**config.mk**
```make
export PLATFORM = ihp-sg13g2
export DESIGN_NAME = alu_seq
export DESIGN_NICKNAME = d
export VERILOG_FILES = /design/src/rtl/alu_seq.sv
export SDC_FILE = /design/constraint.sdc
export NUM_CORES = 1
export LEC_CHECK = 0
export BUFFER_PORTS_ARGS = -buffer_cell sg13g2_buf_2
export CAP_MARGIN = 15
export CORE_MARGIN = 20
export CORE_UTILIZATION = 35
export DETAILED_ROUTE_END_ITERATION = 10
export MAX_ROUTING_LAYER = Metal4
export PLACE_DENSITY = 0.55
export SLEW_MARGIN = 20
export SYNTH_ARGS = -nofsm -noshare
export SYNTH_HDL_FRONTEND = slang
export SYNTH_SLANG_ARGS = --single-unit
```
**constraint.sdc**
```tcl
create_clock -name CLK -period 3 [get_ports CLK]
set_input_delay 0.45 -clock CLK [delete_from_list [all_inputs] [get_ports CLK]]
set_output_delay 0.45 -clock CLK [all_outputs]
set_load 0.005 [all_outputs]
```
**src/rtl/alu_seq.sv**
```systemverilog
// Multi-cycle ALU: single-cycle add/sub/logic, iterative shifts and a shift-add
// unsigned multiplier behind a Start/Done handshake with registered results and flags.
module alu_seq #(
    parameter int WIDTH = 16,
    parameter int SHW   = $clog2(WIDTH)
) (
    input  logic             CLK,
    input  logic             RST,
    input  logic             Start,
    input  logic [5:0]       Op,
    input  logic [WIDTH-1:0] A,
    input  logic [WIDTH-1:0] B,
    input  logic             CI,
    output logic             Busy,
    output logic             Done,
    output logic [WIDTH-1:0] Result,
    output logic [WIDTH-1:0] ResultHi,
    output logic [15:0]      Flags
);
    localparam int M  = WIDTH - 1;
    localparam int CW = SHW + 1;

    localparam logic [5:0] ALU_ADD  = 6'd0;
    localparam logic [5:0] ALU_ADDC = 6'd1;
    localparam logic [5:0] ALU_SUB  = 6'd2;
    localparam logic [5:0] ALU_SUBC = 6'd3;
    localparam logic [5:0] ALU_AND  = 6'd4;
    localparam logic [5:0] ALU_OR   = 6'd5;
    localparam logic [5:0] ALU_XOR  = 6'd6;
    localparam logic [5:0] ALU_SHL  = 6'd7;
    localparam logic [5:0] ALU_SHR  = 6'd8;
    localparam logic [5:0] ALU_ASR  = 6'd9;
    localparam logic [5:0] ALU_MUL  = 6'd10;

    typedef enum logic [1:0] {IDLE, EXEC, DONE} state_t;

    state_t           state;
    logic [5:0]       opr;
    logic [WIDTH-1:0] areg;
    logic [WIDTH-1:0] acc;
    logic [WIDTH-1:0] sh;
    logic [CW-1:0]    cnt;
    logic [3:0]       flg;

    logic [WIDTH-1:0] add_x, add_y;
    logic             add_c;
    logic [WIDTH:0]   sum;
    logic [WIDTH-1:0] res1;
    logic [3:0]       flg1;
    logic             known, fv, fc;
    logic [SHW-1:0]   samt;
    logic             op_shift;
    logic [WIDTH-1:0] sh_next;
    logic             sh_out;
    logic [WIDTH:0]   madd;
    logic [WIDTH-1:0] mlo;

    assign Flags    = {{12{1'b0}}, flg};
    assign samt     = B[SHW-1:0];
    assign op_shift = (Op == ALU_SHL) || (Op == ALU_SHR) || (Op == ALU_ASR);

    // The one adder serves add/sub at accept time and the multiplier partial sums in EXEC.
    always_comb begin
        add_x = A;
        add_y = B;
        add_c = 1'b0;
        if (state == EXEC) begin
            add_x = acc;
            add_y = areg;
        end else begin
            case (Op)
                ALU_ADDC: add_c = CI;
                ALU_SUB:  begin add_y = ~B; add_c = 1'b1; end
                ALU_SUBC: begin add_y = ~B; add_c = CI;   end
                default:  ;
            endcase
        end
        sum = {1'b0, add_x} + {1'b0, add_y} + {{WIDTH{1'b0}}, add_c};
    end

    always_comb begin
        res1  = '0;
        known = 1'b1;
        fv    = 1'b0;
        fc    = 1'b0;
        case (Op)
            ALU_ADD, ALU_ADDC: begin
                res1 = sum[M:0];
                fc   = sum[WIDTH];
                fv   = (A[M] == B[M]) && (sum[M] != A[M]);
            end
            ALU_SUB, ALU_SUBC: begin
                res1 = sum[M:0];
                fc   = sum[WIDTH];
                fv   = (A[M] != B[M]) && (sum[M] != A[M]);
            end
            ALU_AND: res1 = A & B;
            ALU_OR:  res1 = A | B;
            ALU_XOR: res1 = A ^ B;
            ALU_SHL, ALU_SHR, ALU_ASR: res1 = A;
            default: known = 1'b0;
        endcase
        flg1 = known ? {res1[M], res1 == '0, fv, fc} : 4'b0000;
    end

    always_comb begin
        sh_next = sh;
        sh_out  = 1'b0;
        case (opr)
            ALU_SHL: begin sh_next = {sh[M-1:0], 1'b0}; sh_out = sh[M]; end
            ALU_SHR: begin sh_next = {1'b0, sh[M:1]};   sh_out = sh[0]; end
            ALU_ASR: begin sh_next = {sh[M], sh[M:1]};  sh_out = sh[0]; end
            default: ;
        endcase
        madd = sh[0] ? sum : {1'b0, acc};
        mlo  = {madd[0], sh[M:1]};
    end

    always_ff @(posedge CLK) begin
        if (RST) begin
            state    <= IDLE;
            Busy     <= 1'b0;
            Done     <= 1'b0;
            Result   <= '0;
            ResultHi <= '0;
            flg      <= '0;
            opr      <= '0;
            areg     <= '0;
            acc      <= '0;
            sh       <= '0;
            cnt      <= '0;
        end else begin
            Done <= 1'b0;
            case (state)
                IDLE, DONE: begin
                    state <= IDLE;
                    if (Start) begin
                        opr  <= Op;
                        areg <= A;
                        acc  <= '0;
                        if (Op == ALU_MUL) begin
                            sh    <= B;
                            cnt   <= CW'(WIDTH);
                            Busy  <= 1'b1;
                            state <= EXEC;
                        end else if (op_shift && samt != '0) begin
                            sh    <= A;
                            cnt   <= {1'b0, samt};
                            Busy  <= 1'b1;
                            state <= EXEC;
                        end else begin
                            Result   <= res1;
                            ResultHi <= '0;
                            flg      <= flg1;
                            Done     <= 1'b1;
                            state    <= DONE;
                        end
                    end
                end
                EXEC: begin
                    cnt <= cnt - CW'(1);
                    if (opr == ALU_MUL) begin
                        // {acc,sh} holds the partial product; its low half shifts out the multiplier bits.
                        acc <= madd[WIDTH:1];
                        sh  <= mlo;
                        if (cnt == CW'(1)) begin
                            Result   <= mlo;
                            ResultHi <= madd[WIDTH:1];
                            flg      <= {madd[WIDTH], {madd[WIDTH:1], mlo} == '0,
                                         madd[WIDTH:1] != '0, 1'b0};
                        end
                    end else begin
                        sh <= sh_next;
                        if (cnt == CW'(1)) begin
                            Result   <= sh_next;
                            ResultHi <= '0;
                            flg      <= {sh_next[M], sh_next == '0, 1'b0, sh_out};
                        end
                    end
                    if (cnt == CW'(1)) begin
                        Busy  <= 1'b0;
                        Done  <= 1'b1;
                        state <= DONE;
                    end
                end
                default: state <= IDLE;
            endcase
        end
    end
endmodule
```
Yosys cells after proc, flatten, opt, wreduce, memory -nomap -nowiden
Cells that the tools add are included.
Word-level totals
  flip-flop bits (word level): 99
  bits in latches: 0
  memory bits (writable): 0
  memory bits (read-only): 0
  bits of input ports: 42
  output and inout port bits: 50
  logic and storage cells: 131
  memories kept: 0
Cells by class
  $add $sub $neg: 3
  multipliers: 0
  divide/modulo/power cells: 0
  magnitude comparators: 0
  equal/unequal tests: 26
  shifts and indexed selects: 0
  muxes and demuxes: 61
  bitwise logic cells: 4
  reductions and logical operators: 26
Operators with widths (number)
  16-bit 2-to-1 mux: 21
  16-bit one-hot mux with 2 select lines: 4
  16-bit one-hot mux with 5 select lines: 1
  16-bit one-hot mux with 3 select lines: 1
  6-bit by 4-bit == test with 1-bit output, second input constant: 6
  16-bit zero test: 2
  32-bit zero test: 1
  6-bit by 3-bit == test with 1-bit output, second input constant: 5
  4-bit 2-to-1 mux: 7
  16-bit by 16-bit adder with 17-bit output: 1
  17-bit by 1-bit adder with 17-bit output: 1
  17-bit 2-to-1 mux: 1
  16-bit bitwise AND: 1
  16-bit NOT: 1
  16-bit OR: 1
  16-bit nonzero test: 1
  16-bit XOR: 1
  5-bit 2-to-1 mux: 3
  6-bit by 2-bit == test with 1-bit output, second input constant: 2
  1-bit 2-to-1 mux: 11
  1-bit one-hot mux with 2 select lines: 5
  5-bit one-hot mux with 2 select lines: 1
  10-bit OR reduction: 1
  2-bit OR reduction: 5
  other kinds (25): 36

Longest topological paths before layout
Gate-level depths: netlist of the first run.
  depth in word-level cells: 14
  depth in mapped cells: 17

Worst setup path after synthesis of the first run
No wires, ideal clock.
  path kind: input to register
  start: in Op[2]
  end: reg Result[15]
  setup time: 0.126 ns
  arrival: 2.557 ns
  data required time: 2.874 ns
  path slack: 0.317 ns
  stages: 14
  path through: buf_16 or2_1 buf_4 nor4_2 mux2_1 or4_1 a221oi_1 a221oi_1 nor4_2 nor2_2 xnor2_1 a21o_1 o21ai_1 a21oi_1
Between the ends
  word-level cells in the longest chain between the ends: 11
Ends and longest elaborated chain
  start: declaration: RTL line 10  | input logic [5:0] Op,
  6-bit by 2-bit == test with 1-bit output: RTL line 71, 86
  2-bit OR reduction (no line)
  16-bit 2-to-1 mux
  16-bit 2-to-1 mux: RTL line 67  | if (state == EXEC) begin
  16-bit by 16-bit adder with 17-bit output: RTL line 78  | sum = {1'b0, add_x} + {1'b0, add_y} + {{WIDTH{1'b0}}, add_c};
  17-bit by 1-bit adder with 17-bit output: RTL line 78
  16-bit one-hot mux with 5 select lines: RTL line 86  | case (Op)
  16-bit 2-to-1 mux: RTL line 146  | end else if (op_shift && samt != '0) begin
  16-bit 2-to-1 mux: RTL line 141  | if (Op == ALU_MUL) begin
  16-bit 2-to-1 mux: RTL line 137  | if (Start) begin
  16-bit one-hot mux with 2 select lines: RTL line 134  | case (state)
  end signal: assignment: RTL line 152  | Result <= res1;
  end signal: assignment: RTL line 167  | Result <= mlo;
  end signal: assignment: RTL line 175  | Result <= sh_next;
  end: declaration: RTL line 16  | output logic [WIDTH-1:0] Result,
Parallel ways exist; a longest one is shown, timed or not. The select of a mux whose other input is x is not followed.
A chain may end at the register's enable or synchronous reset.

Worst setup path in the final report of the first run
  start: reg state[0]
  end: reg flg[2]
Between the ends
  word-level cells in the longest chain between the ends: 11
Ends and longest elaborated chain
  start: declaration: RTL line 37  | state_t state;
  start signal: assignment: RTL line 121  | state <= IDLE;
  start signal: assignment: RTL line 136  | state <= IDLE;
  start signal: assignment: RTL line 145  | state <= EXEC;
  2-bit by 1-bit == test with 1-bit output: RTL line 67, 134
  16-bit 2-to-1 mux: RTL line 67
  16-bit by 16-bit adder with 17-bit output: RTL line 78
  17-bit by 1-bit adder with 17-bit output: RTL line 78
  16-bit one-hot mux with 5 select lines: RTL line 86
  16-bit zero test: RTL line 103  | flg1 = known ? {res1[M], res1 == '0, fv, fc} : 4'b0000;
  4-bit 2-to-1 mux: RTL line 103
  4-bit 2-to-1 mux: RTL line 146
  4-bit 2-to-1 mux: RTL line 141
  4-bit 2-to-1 mux: RTL line 137
  4-bit one-hot mux with 2 select lines: RTL line 134
  end signal: assignment: RTL line 154  | flg <= flg1;
  end signal: assignment: RTL line 169  | flg <= {madd[WIDTH], {madd[WIDTH:1], mlo} == '0,
  end signal: assignment: RTL line 177  | flg <= {sh_next[M], sh_next == '0, 1'b0, sh_out};
  end: declaration: RTL line 43  | logic [3:0] flg;
Parallel ways exist; a longest one is shown, timed or not. The select of a mux whose other input is x is not followed.

==> results.yml, run 1 <==
outcome:
  status: "finished with violations"
  violations: "fanout limit"
detailed_routing:
  drc: 0
  via_per_inst: 6.50
  drtIter0Drc: 618
  drt-total-wl_um: 48200
  wl_per_cell_um: 30.4
  vias: 10300
  ant_nets: 0
  drtPass1Iterations: 4
pwr:
  p_per_area_nw_per_um2: 195
  intPower_mw: 2.87
  p_clk_frac: 0.338
  p_switching_uw: 835
  p_leak_nw: 1740
  p_comb_frac: 0.157
  switching_share: 0.225
  seqPwrFrac: 0.504
  ir_worst_vdd_mv: 4.54
synth:
  syn_area_per_cell_sq_um: 12.3
  syn-cell-area_sq_um: 16600
  synth_top_cells_by_count: "nand2_1 (160), buf_1 (140), o21ai_1 (136)"
  yosys.area.top_type: "dfrbpq_1"
  synth.top_cell.area_share: 0.293
  ys_seq_area_frac: 0.293
  ys.flop_type: "dfrbpq_1"
  ys_top_cells_by_area: "dfrbpq_1 (29%), o21ai_1 (7.5%), a21oi_1 (7.3%)"
  synthCells: 1341
  synth-seq-cells: 99
  synth_most_common_cell: "nand2_1"
  yosys_warnings: 1
  synthDistinctLibCells: 36
die:
  die_w_um: 257
  fp-row-count: 56
  boundaryPins: 92
  core_area_sq_um: 45900
  taps: 0
  dieArea_sq_um: 66300
  die_h_um: 257
  start_util: 0.360
grt:
  grt_pass1_wl_um: 71600
  antenna_found_initial: 0
  grt_overflow: 0
  grt_pass1_vias: 10100
  track_usage: 0.132
  grt_start_max_net_pins: 17
sta:
  skew_ns: 0.0246
  final.period_utilization: 0.924
  finalSetupViolations: 0
  worst_slack_ns: 0.228
  drv_fanout: 1
  worstMarginPinSlew_ns: 0.467
  hold_ws_ns: 0.293
  slew_violations: 0
  period_needed_ns: 2.77
  hold_viol: 0
  slew_headroom: 0.814
  fmax_ghz: 0.361
place:
  dpl.cell_count: 1554
  hpwl_um: 39900
  numPortBuffers: 79
  place_area_sq_um: 18100
  gp_congestion: 0.641
  place_ws_ns: -0.108
setup_path:
  reg2regPathDepth: 15
  endpoint_kind: "flop"
  worst_setup_path_start_kind: "flop"
  worstPathMaxFanout: 8
  cpPeakStageDelay_ns: 0.26
  timing.critical_path.slowest_stage_cell: "or4_1"
  worstPathRequired_ns: 3.17
  cp_top_family: "simple AND/OR/NAND/NOR gates"
  crit_type: "reg2reg"
  rrSetupSlack_ns: 0.23
  worstReg2RegStart: "state[0]"
  r2r_end: "flg[2]"
  cp.arrival_ns: 2.94
  critPathBufInv: 3
  path_cells: "nor2b_2 -> buf_4 -> buf_4 -> mux2_1 -> a22oi_1 -> a22oi_1 -> a221oi_1 -> nor4_1 -> buf_1 -> or2_1 -> a221oi_1 -> nand4_1 -> or4_1 -> or3_1 -> nand3_1"
  critPathLaunch: "state[0]"
clock_network:
  ctsHoldBuffers: 0
  root_buffer: "buf_8"
  cts_tree: "built"
  cts_made_buffers: 17
  cts_num_sinks: 99
  cts_max_path_buffers: 2
  path_clk_slew_ns: 0.03
  htreeDepth: 4
  insertion_delay_ns: 0.31
layout:
  synthToLayoutAreaGrowth_pct: 14.8
  finalNetCount: 1617
  insertedDiodeCount: 0
  fillCellCount: 3008
  instances_no_fill: 1586
  fin_area_sq_um: 19000
  drive_gt1_frac: 0.0807
min_path:
  holdPathEnd: "Result[11]"
  min_path_cells: 2
  hp-start: "Result[11]"
  min_path_type: "reg2reg"
run:
  maxCapViolations: 0
[timing repair]
action                                  4_1_cts  5_1_grt
gates resized for setup                       0       12
endpoints found under the setup margin        0       17
setup buffers                                 0        2
[through the flow]
| stage | utilization | TNS [ns] | power (mW) |
|---|---|---|---|
| floorplan | - | 0 | 2.27 |
| global placement | 0.395 | -0.0862 | 2.46 |
| detailed placement | 0.395 | -0.355 | 2.46 |
| CTS | 0.412 | 0 | 3.74 |
| global route | 0.414 | -0.00125 | 3.86 |
| finish | 0.414 | 0 | 3.71 |
[tightest hold or removal path, delay by kind of cell (launching register included)]
family / cells / cell delay [ns]
compound gates: 1 / 0.05
simple gates: 1 / 0.04
flops: 1 / 0.17
[flip-flops by register name (all words and copies together) (netlist names)]
| name | count |
|---|---|
| ResultHi | 16 |
| Result | 16 |
| acc | 16 |
| areg | 16 |
| sh | 16 |
| opr | 6 |
| cnt | 5 |
| flg | 4 |
| state | 2 |
| Busy | 1 |
| Done | 1 |
[worst max path at each step]
stage / endpoint / slack [ns] / depth (start not counted)
global placement: flg[2] / -0.05 / 15
CTS: flg[2] / 0.02 / 16
floorplan: Result[15] / 0.32 / 14
finish: flg[2] / 0.23 / 15
detailed placement: flg[2] / -0.11 / 16
global route: flg[1] / -0.001 / 14
[area by class of cell]
| type | count | area, sq um | share of cell area |
|---|---|---|---|
| inverters | 47 | 258 | 0.0136 |
| tie cells | 111 | 806 | 0.0424 |
| clock inverters | 13 | 70.8 | 0.00372 |
| multi-input cells | 1023 | 10000 | 0.529 |
| repair buffers | 276 | 2220 | 0.117 |
| flip-flops and latches | 99 | 4850 | 0.255 |
| clock buffers | 17 | 749 | 0.0394 |
[routing by layer]
metal   routed length [um]  share of wire  GRT usage  vias up
Metal1                   -              -          -     5110
Metal2               24500           0.51      0.238     4823
Metal3               20900           0.43      0.147      369
Metal4                2770          0.057    0.00546        0
Metal5                   0              0          -        -
[cells in the final DEF (no fill, tap or decap)]
master,instances
a21o_1,22
a221oi_1,55
or4_1,9
tiehi,99
and4_1,3
nor4_2,5
mux2_1,28
and3_1,11
xnor2_1,30
nand4_1,14
buf_1,175
nand3b_1,10
buf_4,4
nor2b_2,1
and2_1,40
nor2b_1,24
buf_8,2
or2_1,19
tielo,12
buf_2,96
nand2_1,160
buf_16,16
dfrbpq_1,99
nor2_1,125
inv_2,1
a22oi_1,51
nand2b_1,34
nor3_1,30
nor2_2,1
nor3_2,1
and4_2,1
or3_1,12
nor4_1,25
xor2_1,9
a21oi_1,134
nand3_1,33
inv_1,59
o21ai_1,136
[kinds of logic (layout without fill, tap and decap cells)]
logic type             count (synthesis)  after routing  synth area share
flip-flops                            99             99             0.293
AND/OR/NAND/NOR                      558            558             0.294
multiplexers                          28             28            0.0307
XOR/XNOR                              39             39            0.0342
other                                  2            111          0.000877
buffers and inverters                217            353             0.101
AO/OA/AOI/OAI                        398            398             0.247
[power groups by stage]
stage / sequential (mW) / combinational (mW) / clock, mW
floorplan: 1.87 / 0.396 / 0
global placement: 1.89 / 0.567 / 0
detailed placement: 1.89 / 0.571 / 0
CTS: 1.87 / 0.574 / 1.29
global route: 1.88 / 0.646 / 1.34
finish: 1.87 / 0.584 / 1.26
No activity file was read; power rests on OpenSTA's default activity.
==> run 2: changes to the inputs <==
- REMOVE_ABC_BUFFERS: default -> 1
==> run 2 against run 1 <==
  * The flow still finishes with violations (fanout limit)
  * Count of clock-buffer cells in the layout unchanged
  * Sequential cell count stayed put
  * Sequential share of layout area increased by 0.13 points
  * Register-to-register slack hardly changed
  * Fmax grew 0.24%
  * Die area did not move
  * Cell count shrank 0.69%
  * Non-clock buffer count fell by 11
  * Combinational power is 1% lower
==> results.yml, run 2 (synthesis gave the netlist of run 1 again) <==
outcome:
  status: "finished with violations"
  violations: "fanout limit"
die:
  core_area_sq_um: 45900
  boundaryPins: 92
  dieArea_sq_um: 66300
  die_w_um: 257
  fp-row-count: 56
  taps: 0
  die_h_um: 257
  start_util: 0.360
pwr:
  p_total_mw: 3.72
  switching_share: 0.228
  p_comb_frac: 0.155
  intPower_mw: 2.87
  p_leak_nw: 1740
  ir_worst_vdd_mv: 6.30
  p_switching_uw: 847
  p_per_area_nw_per_um2: 197
  p_clk_frac: 0.342
  seqPwrFrac: 0.503
min_path:
  min_path_type: "reg2reg"
layout:
  finalNetCount: 1606
  mostFrequentLayoutCells: "buf_1 (173), nand2_1 (160), o21ai_1 (136), a21oi_1 (134), nor2_1 (125)"
  final_core_util: 0.411
  fillCellCount: 3047
  synthToLayoutAreaGrowth_pct: 14.1
  drive_gt1_frac: 0.0743
  insertedDiodeCount: 0
  instances_no_fill: 1575
  layout_commonest_cell: "buf_1"
sta:
  slew_violations: 0
  period_needed_ns: 2.77
  hold_ws_ns: 0.297
  skew_ns: 0.00544
  finalSetupViolations: 0
  slew_headroom: 0.847
  fin_setup_tns_ns: 0
  worstMarginPinSlew_ns: 0.383
  hold_viol: 0
  drv_fanout: 1
  fmax_ghz: 0.362
  final.period_utilization: 0.922
place:
  dpl.cell_count: 1543
  hpwl_um: 37500
  numPortBuffers: 79
  gp_congestion: 0.635
detailed_routing:
  metal3_length_um: 21800
  via_per_inst: 6.39
  drc: 0
  top_layer_used: "Metal4"
  wl_per_cell_um: 29.4
  wl_metal2_um: 22300
  drtPass1Iterations: 5
  wl_metal4_um: 2130
  vias: 10100
  drt-total-wl_um: 46300
  drtIter0Drc: 636
  ant_nets: 0
grt:
  grt_overflow: 0
  grt_pass1_vias: 10100
  track_usage: 0.127
  antenna_found_initial: 0
  grt_pass1_wl_um: 69400
  grt_start_max_net_pins: 17
setup_path:
  worstPathRequired_ns: 3.18
  worstPathMaxFanout: 8
  cp.arrival_ns: 2.95
  endpoint_kind: "flop"
  crit_type: "reg2reg"
  worst_setup_path_start_kind: "flop"
clock_network:
  insertion_delay_ns: 0.31
  root_buffer: "buf_8"
  cts_made_buffers: 17
  cts_max_path_buffers: 2
  htreeDepth: 4
  path_clk_slew_ns: 0.03
  cts_tree: "built"
  cts_num_sinks: 99
run:
  maxCapViolations: 0
-- run 2: final cells by class --
cell class                 instances  area [sq um]  share of cell area
clock buffer                      17           749              0.0397
clock inverter                    13          70.8             0.00374
inverter                          47           258              0.0136
multi-input combinational       1023         10000               0.531
sequential                        99          4850               0.257
tie                              111           806              0.0426
timing repair buffer             265          2130               0.113
-- run 2: worst max-delay path: stages (launching register included) --
cell and delay [ns]:
dfrbpq_1 0.24, nor2b_1 0.31, buf_8 0.16, buf_1 0.10, mux2_1 0.20, a22oi_1 0.15, a22oi_1 0.14, a221oi_1 0.17
nor4_1 0.08, buf_1 0.12, nor4_2 0.22, or4_1 0.15, nand3_1 0.10, or4_1 0.30, o21ai_1 0.13, nand3_1 0.08
-- run 2: power by group through the flow --
stage               logic (mW)  registers [mW]  clock network, mW
floorplan                0.321            1.88                  0
global placement         0.561            1.89                  0
detailed placement       0.563            1.89                  0
CTS                      0.567            1.87               1.30
global route             0.639            1.87               1.35
finish                   0.576            1.87               1.27
-- run 2: what timing repair did --
action                                  in CTS  in global routing
resized for setup                            0                  2
hold buffers                                 0                  0
setup buffers                                0                  2
endpoints found under the setup margin       0                  2
-- run 2: final timing paths --
path,from,to,slack (ns),depth (start not counted)
max,state[0],flg[1],0.23,15
min,ResultHi[13],ResultHi[13],0.30,2
max reg2reg,state[0],flg[1],0.23,15
min reg2reg,ResultHi[13],ResultHi[13],0.30,2
-- run 2: metal layers --
| metal | up-vias | global-route usage |
|---|---|---|
| Metal1 | 5086 | - |
| Metal2 | 4695 | 0.213 |
| Metal3 | 288 | 0.154 |
| Metal4 | 0 | 0.00585 |
| Metal5 | - | - |
-- run 2: stage by stage --
step	worst slack, ns	instance area (sq um)
finish	0.234	18900
global route	-0.0000546	18900
CTS	0.229	18900
detailed placement	-0.00728	18100
global placement	0.0123	18100
floorplan	-0.736	15900
==> run 3: changes to the inputs <==
- PLACE_DENSITY: 0.55 -> 0.57
- SETUP_SLACK_MARGIN: default -> 0.15
- clock period: 3 -> 2.3 ns (I/O delays scaled with it)
==> run 3 against run 2 <==
  * The run ends with fanout limit, setup timing unresolved
  * Core utilization increased by 4.6 points
  * Sequential share of layout area decreased by 2.6 points
  * Critical path type unchanged
  * Largest cell class unchanged
  * Critical endpoint unchanged
  * Combinational power increased by 59%
  * Worst setup slack got worse by 0.44 ns
  * Via count increased by 8.8%
  * Global-route usage increased by 0.67 points
==> results.yml, run 3 (synthesis gave the netlist of run 1 again) <==
setup_path:
  worst_setup_path_start_kind: "flop"
  worstPathMaxFanout: 4
  crit_type: "reg2reg"
  cp.arrival_ns: 2.69
  worstPathRequired_ns: 2.48
  rrSetupSlack_ns: -0.21
  endpoint_kind: "flop"
clock_network:
  cts_num_sinks: 99
  path_clk_slew_ns: 0.03
  insertion_delay_ns: 0.31
  ctsHoldBuffers: 0
  cts_max_path_buffers: 2
  cts_tree: "built"
  htreeDepth: 4
  root_buffer: "buf_8"
  cts_made_buffers: 17
die:
  boundaryPins: 92
  start_util: 0.360
  dieArea_sq_um: 66300
  core_area_sq_um: 45900
  die_w_um: 257
  die_h_um: 257
  taps: 0
  fp-row-count: 56
pwr:
  p_clk_frac: 0.331
  switching_share: 0.232
  p_total_mw: 5.02
  p_switching_mw: 1.16
  seqPwrFrac: 0.487
  p_comb_frac: 0.182
  p_per_area_nw_per_um2: 239
  intPower_mw: 3.85
  p_leak_nw: 1640
  ir_worst_vdd_mv: 12.9
layout:
  final_core_util: 0.457
  layout_commonest_cell: "buf_1"
  mostFrequentLayoutCells: "buf_1 (319), nand2_1 (155), o21ai_1 (136), buf_2 (136), nor2_1 (116)"
  synthToLayoutAreaGrowth_pct: 26.9
  drive_gt1_frac: 0.129
  insertedDiodeCount: 0
  finalNetCount: 1816
grt:
  antenna_found_initial: 0
  grt_overflow: 0
  track_usage: 0.133
  grt_pass1_vias: 10800
  grt_start_max_net_pins: 17
  grt_pass1_wl_um: 73500
place:
  numPortBuffers: 79
  gp_congestion: 0.611
  hpwl_um: 39400
sta:
  slew_headroom: 0.833
  finalSetupViolations: 25
  rsz0062_at_grt: "yes"
  skew_ns: 0.00770
  slew_violations: 0
  drv_fanout: 1
  worst_slack_ns: -0.209
  hold_ws_ns: 0.227
  hold_viol: 0
  period_needed_ns: 2.51
  fmax_ghz: 0.399
  fin_setup_tns_ns: -2.09
  worstMarginPinSlew_ns: 0.418
  final.period_utilization: 1.09
detailed_routing:
  wl_metal4_um: 2440
  via_per_inst: 6.14
  drc: 0
  drtPass1Iterations: 5
  metal3_length_um: 22500
  drt-total-wl_um: 48700
  drtIter0Drc: 728
  top_layer_used: "Metal4"
  ant_nets: 0
  vias: 11000
  wl_per_cell_um: 27.3
  wl_metal2_um: 23800
min_path:
  min_path_type: "in2reg"
outcome:
  violations: "fanout limit, setup timing"
  status: "finished with violations"
run:
  maxCapViolations: 0
run 3: changes by cell type in the layout (fill, tap and decap cells not counted), sizes merged:
cell | before | now
buf | 282 | 492
run 3: metal layers:
layer / up-vias / global-route usage
Metal4: 0 / 0.00309
Metal3: 365 / 0.160
Metal1: 5506 / -
Metal5: - / -
Metal2: 5080 / 0.230
run 3: area by class of cell:
type                       count  area (sq um)
fill                        2952         24900
clock inverter                13          70.8
tie                          111           806
clock buffer                  17           749
inverter                      47           258
timing repair buffer         475          4000
sequential                    99          4850
multi-input combinational   1023         10300
run 3: power by group through the flow:
stage	Combinational, mW	Sequential (mW)	Clock (mW)
floorplan	0.419	2.45	0
global placement	0.819	2.46	0
detailed placement	0.826	2.46	0
CTS	0.872	2.44	1.70
global route	1.00	2.44	1.76
finish	0.914	2.44	1.66
run 3: path summary, 6_finish.rpt:
check	startpoint	endpoint	cells past startpoint
max	state[0]	flg[1]	15
min	A[15]	areg[15]	3
max reg2reg	state[0]	flg[1]	15
min reg2reg	opr[4]	opr[4]	2
run 3: metrics by stage:
step	setup WS (ns)	area (sq um)	cells
global placement	-0.543	19500	1720
global route	-0.323	21000	1785
detailed placement	-0.573	19500	1720
finish	-0.209	21000	1785
CTS	-0.116	20800	1774
floorplan	-1.44	15900	1280
run 3: critical path, stage by stage (launching register included):
cell and delay, ns:
dfrbpq_2 0.19, nor2b_2 0.10, buf_4 0.08, nor4_2 0.13, buf_4 0.15, mux2_1 0.18, or4_1 0.20, buf_1 0.09
and2_1 0.09, a221oi_1 0.22, xor2_1 0.13, a221oi_1 0.21, nand4_1 0.16, or4_1 0.25, o21ai_1 0.11, nand3_1 0.08
run 3: repair_timing:
item                                    CTS  global route
gates resized for setup                  53            34
endpoints found under the setup margin   39            41
setup buffers                            24            11
pin swaps                                70            31
